## src/rtl/operand_sequencer.sv

```systemverilog
// operand_sequencer: collects operand A, then operand B, from one shared byte
// stream. It presents the pair as registered op_a/op_b behind a valid/ready
// handshake and counts how many pairs downstream has consumed.
module operand_sequencer #(
    parameter int WIDTH     = 8,
    parameter int CNT_WIDTH = 8
) (
    input  logic                 clk,
    input  logic                 rst,
    input  logic [WIDTH-1:0]     in_data,
    input  logic                 in_valid,
    output logic                 in_ready,
    input  logic                 clear,
    output logic [WIDTH-1:0]     op_a,
    output logic [WIDTH-1:0]     op_b,
    output logic                 op_valid,
    input  logic                 out_ready,
    output logic                 expect_b,
    output logic [CNT_WIDTH-1:0] pair_count
);

    typedef enum logic [1:0] {
        S_A   = 2'd0,
        S_B   = 2'd1,
        S_OUT = 2'd2
    } state_t;

    state_t                 state_q, state_d;
    logic [WIDTH-1:0]       op_a_q, op_a_d;
    logic [WIDTH-1:0]       op_b_q, op_b_d;
    logic [CNT_WIDTH-1:0]   cnt_q, cnt_d;
    logic                   op_valid_q, op_valid_d;
    logic                   expect_b_q, expect_b_d;
    logic                   in_xfer;
    logic                   out_xfer;

    // The input is blocked while a finished pair is waiting and during clear.
    // This path depends only on state and clear, never on in_data.
    assign in_ready = (state_q != S_OUT) && !clear;
    assign in_xfer  = in_valid && in_ready;
    assign out_xfer = op_valid_q && out_ready;

    // Next-state, operand loads and pair counting.
    always_comb begin
        state_d = state_q;
        op_a_d  = op_a_q;
        op_b_d  = op_b_q;
        cnt_d   = cnt_q;
        case (state_q)
            S_A: begin
                if (in_xfer) begin
                    op_a_d  = in_data;
                    state_d = S_B;
                end
            end
            S_B: begin
                // An abort drops back to S_A without touching op_a; the stale
                // value is simply overwritten by the next A byte.
                if (clear) begin
                    state_d = S_A;
                end else if (in_xfer) begin
                    op_b_d  = in_data;
                    state_d = S_OUT;
                end
            end
            S_OUT: begin
                // clear is deliberately ignored here so a finished pair is
                // never lost.
                if (out_xfer) begin
                    cnt_d   = cnt_q + 1'b1;
                    state_d = S_A;
                end
            end
            default: state_d = S_A;
        endcase
        // Status flags are decoded from the next state so they come straight
        // out of flops.
        op_valid_d = (state_d == S_OUT);
        expect_b_d = (state_d == S_B);
    end

    // State, operand and counter registers with synchronous reset.
    always_ff @(posedge clk) begin
        if (rst) begin
            state_q    <= S_A;
            op_a_q     <= '0;
            op_b_q     <= '0;
            cnt_q      <= '0;
            op_valid_q <= 1'b0;
            expect_b_q <= 1'b0;
        end else begin
            state_q    <= state_d;
            op_a_q     <= op_a_d;
            op_b_q     <= op_b_d;
            cnt_q      <= cnt_d;
            op_valid_q <= op_valid_d;
            expect_b_q <= expect_b_d;
        end
    end

    assign op_a       = op_a_q;
    assign op_b       = op_b_q;
    assign op_valid   = op_valid_q;
    assign expect_b   = expect_b_q;
    assign pair_count = cnt_q;

endmodule

```

## config.mk

```make
export PLATFORM = ihp-sg13g2
export DESIGN_NAME = operand_sequencer
export DESIGN_NICKNAME = d
export VERILOG_FILES = /design/src/rtl/operand_sequencer.sv
export SDC_FILE = /design/constraint.sdc
export NUM_CORES = 1
export LEC_CHECK = 0
export BUFFER_PORTS_ARGS = -buffer_cell sg13g2_buf_2
export CAP_MARGIN = 30
export CORE_AREA = 18 18 89 92
export DETAILED_ROUTE_END_ITERATION = 10
export DIE_AREA = 0 0 107 110
export GPL_ROUTABILITY_DRIVEN = 0
export PLACE_DENSITY = 0.72
export RECOVER_POWER = 100
export SLEW_MARGIN = 10
export SYNTH_ARGS = -nofsm -noshare
export SYNTH_HDL_FRONTEND = slang
export SYNTH_SLANG_ARGS = --single-unit
```

## constraint.sdc

```tcl
create_clock -name clk -period 1 [get_ports clk]
set_input_delay 0.15 -clock clk [delete_from_list [all_inputs] [get_ports clk]]
set_output_delay 0.15 -clock clk [all_outputs]
set_load 0.01 [all_outputs]
```

# Word-level counts from Yosys, hierarchy flattened

Cells that the tools add are included.
W data, S select, Z words.

Flip-flop bits (word level): 28
Output and inout port bits: 27
Word-level logic and storage cells: 26

Add/subtract/negate cells: 1
Equality and inequality tests: 5
Mux-type cells: 5
Bitwise operators: 1
Reductions and logical operators: 8

Operators with widths:

| operator              | count |
|---|---|
| $add A8 B1 Y8 const B | 1 |
| $mux W2               | 4 |
| $pmux W2 S3           | 1 |
| $eq A2 B1 Y1 const B  | 2 |
| $eq A2 B2 Y1 const B  | 2 |
| $reduce_and A2 Y1     | 2 |
| $logic_and A1 B1 Y1   | 3 |
| $reduce_and A3 Y1     | 1 |
| $logic_not A2 Y1      | 1 |
| $ne A2 B2 Y1 const B  | 1 |
| $logic_not A1 Y1      | 1 |
| $not A1 Y1            | 1 |

# Logic depth before layout (Yosys ltp)

Depth after elaboration: 7
Depth in mapped cells: 5
Gate-level depth less buffers: 4

# Worst setup path before layout

No wires, ideal clock.

Path type: reg2reg
Start: register cnt_q[3] (netlist: pair_count[3])
End: register cnt_q[7] (netlist: pair_count[7])
Library setup time: 0.124 ns
Data arrival time: 0.728 ns
Required time: 0.876 ns
Setup slack: 0.149 ns
Cell stages (with the launch flop): 5
Clock period less this slack: 0.851 ns
Cells stage by stage: dfrbpq_1 > nand4_1 > nor4_2 > xnor2_1 > nor2_1

Cells in the longest elaborated chain, start to end: 1

RTL lines:

| item                   | line | RTL |
|---|---|---|
| start, declared        | 31   | `logic [CNT_WIDTH-1:0] cnt_q, cnt_d;` |
| start signal, assigned | 95   | `cnt_q <= cnt_d;` |
| $add A8 B1 Y8          | 70   | `cnt_d = cnt_q + 1'b1;` |

Every way passes these cells.
A chain may end at the register's enable or synchronous reset.

# Worst setup path in the final report

Start: register cnt_q[4] (netlist: pair_count[4])
End: register cnt_q[6] (netlist: pair_count[6])

The elaborated chain is that of the path after synthesis.

==> qor.yml <==
area_growth_pct: 26.6
multi_input_area_um2: 802
synth_comb_area_leader: "simple AND/OR/NAND/NOR gates"
dp_hpwl_mm: 3.29
antenna_found_initial: 0
comb_power_share_pct: 5.9
outcome: "completed"
cts_setup_buffers: 0
post_synth_xor_area_fraction_pct: 6.00
worst_setup_path_end_kind: "flip-flop"
htree_levels: 2
final.min_clock_period_ps: 924
slew_headroom_pct: 91.4
grt_usage_pct: 5.04
rsz0062_at_grt: "false"
cts-buffers-inserted: 5
port_buffers: 39
finalSetupViolCount: 0
synth_mux_area_share_pct: 6.67
drv_fanout: 0
p_seq_share_pct: 73.2
die-area_um2: 11800
power.density_nw_per_um2: 713
p_int_mw: 1.68
drt-total-wl_mm: 3.97
wire_per_inst_um: 21.0
utilization_pct: 54.4
die_h_um: 110
slew_viol_final: 0
layout_setup_ws_ps: 75.8
syn_inst: 114
metal2_usage_pct: 13.0
grt_max_degree: 9
synth-seq-cells: 26
ys_types: 22
start_util_pct: 43.0
crit_fanout: 3
dr.pass1.iters: 4
worstHoldPathType: "input pin to flip-flop"
antenna-diode-count: 0
clkPwrFrac_pct: 20.9
switching_power_mw: 0.287
synth_warnings: 1
setup_tns_ps: 0
antenna_left: 0
cp_slowest_cell: "nand4_1"
fillers: 310
grt_pass1_vias: 987
worstMarginPinSlew_ps: 217
cp.required_ps: 1080
rows: 19
drt_iter0_drc: 38
skew_ps: 1.58
clock-sinks: 26
crit_type: "flip-flop to flip-flop"
avgSynthCellArea_um2: 19.1
crit_chain: "nand4_1 > nor4_1 > xnor2_1 > nor2_1"
post-route-period-util_pct: 92.4
place_ws_ps: 69.5
finalHoldViolCount: 0
avgViaCountPerCell: 4.86
grtUsagemetal3_pct: 7.62
pin_count: 40
seqCellArea_um2: 1280
drv_cap: 0
cts_tree: "done"
grt_pass1_wl_mm: 6.44
taps: 0
switching_share_pct: 14.6
arrival_ps: 1010
clk_path_buf_depth: 2
cpPeakStageDelay_ps: 230
cts.clk_slew.worst_paths_ps: 50
grt-busiest-layer: "Metal2"
seq_area_frac_synth_pct: 58.5
finalPower_mw: 1.97
grt_overflow: 0
nets: 202
root_buffer: "buf_4"
yosys.area_share.simple_pct: 20.9
synthesis.area_um2: 2180
clk_latency_ps: 190
synth-compound-area-share_pct: 3.75
start_kind: "flip-flop"
core_area_um2: 5070
die_x_um: 107
drc_errors: 0
irDropWorstVdd_mv: 7.00
metal4_usage_pct: 0.0797
timing.fmax_ghz: 1.08
drive_above_1_share_pct: 12.2
p_leak_nw: 151
vias: 918
## final timing paths
kind	slack [ps]	start	to	cells after the start
max reg2reg	80	pair_count[4]$_SDFFE_PP0P_	pair_count[6]$_SDFFE_PP0P_	4
min reg2reg	300	op_b[0]$_SDFFE_PP0P_	op_b[0]$_SDFFE_PP0P_	2
min	100	clear	expect_b$_SDFF_PP0_	2
max	80	pair_count[4]$_SDFFE_PP0P_	pair_count[6]$_SDFFE_PP0P_	4
## routing by layer
| metal | routed length, um | vias up |
|---|---|---|
| Metal4 | 36 | 0 |
| Metal1 | - | 520 |
| Metal5 | 0 | - |
| Metal3 | 1680 | 6 |
| Metal2 | 2250 | 392 |
## cells in the final DEF, fill, tap and decap left out, drive strengths merged, types with 3 or more instances in the layout
cell type,synthesis,layout
buf,7,55
nand2,17,17
tiehi,1,26
inv,3,5
a21oi,9,9
mux2,8,8
nor4,3,3
nor2,12,12
nor2b,9,9
xnor2,8,8
dfrbpq,26,26
## worst max-delay path, delay by kind of cell (launching register included)
kind | cells | cell delay, ps
and+or+nand+nor | 3 | 450
DFF | 1 | 220
xor gates and xnor gates | 1 | 130
## sequential cells by signal, summed over array words and instances, names as in the netlist
signal      flops
pair_count      8
expect_b        1
op_a            8
state_q         1
op_b            8
## cell usage after synthesis
cell type | count | area [um^2]
dfrbpq_1 | 26 | 1270
nand4_1 | 2 | 21.8
mux2_1 | 8 | 145
nor2_1 | 11 | 79.8
xor2_1 | 1 | 14.5
tiehi | 1 | 7.26
a21oi_1 | 9 | 81.6
inv_1 | 3 | 16.3
nor3_1 | 2 | 18.1
nand3b_1 | 2 | 25.4
xnor2_1 | 8 | 116
nand2_1 | 17 | 123
nor4_2 | 2 | 43.5
nand3_1 | 2 | 18.1
nor2_2 | 1 | 10.9
nor4_1 | 1 | 10.9
buf_2 | 1 | 9.07
nand2b_1 | 1 | 9.07
buf_4 | 2 | 29.0
nor2b_1 | 9 | 81.6
and3_1 | 1 | 12.7
buf_1 | 4 | 29.0
## layout make-up
cell class              count  area share [%]
repair buffers             50            14.2
multi-input cells          77            29.1
clock inverters             2           0.395
flip-flops and latches     26            46.3
clock buffers               5            2.63
tie cells                  26            6.85
inverters                   3           0.592
## logic make-up after synthesis
| logic type | Yosys count |
|---|---|
| simple gates | 51 |
| flops | 26 |
| buf+inv | 10 |
| compound gates | 9 |
| xor+xnor | 9 |
| mux | 8 |
| other cells | 1 |
## per-stage QoR
step           instances  hold slack [ps]  cell area (um^2)
6_report             189             97.8              2760
5_1_grt              189             93.7              2760
4_1_cts              189             93.8              2810
3_5_place_dp         182              290              2730
3_3_place_gp         182              286              2730
2_1_floorplan        139              211              2360
## power groups by stage
| stage | Combinational [mW] | Clock, mW | Sequential [mW] |
|---|---|---|---|
| after floorplan | 0.0660 | 0 | 1.46 |
| after global placement | 0.119 | 0 | 1.46 |
| after detailed placement | 0.120 | 0 | 1.46 |
| after CTS | 0.121 | 0.428 | 1.44 |
| after global routing | 0.129 | 0.471 | 1.44 |
| final | 0.116 | 0.411 | 1.44 |
## what timing repair did
item	4_1_cts	5_1_grt
resized for setup	0	2
endpoints found under the setup margin	0	2
hold endpoints to repair	0	0
hold buffers	0	0
Power figures use the tool's default switching activity.
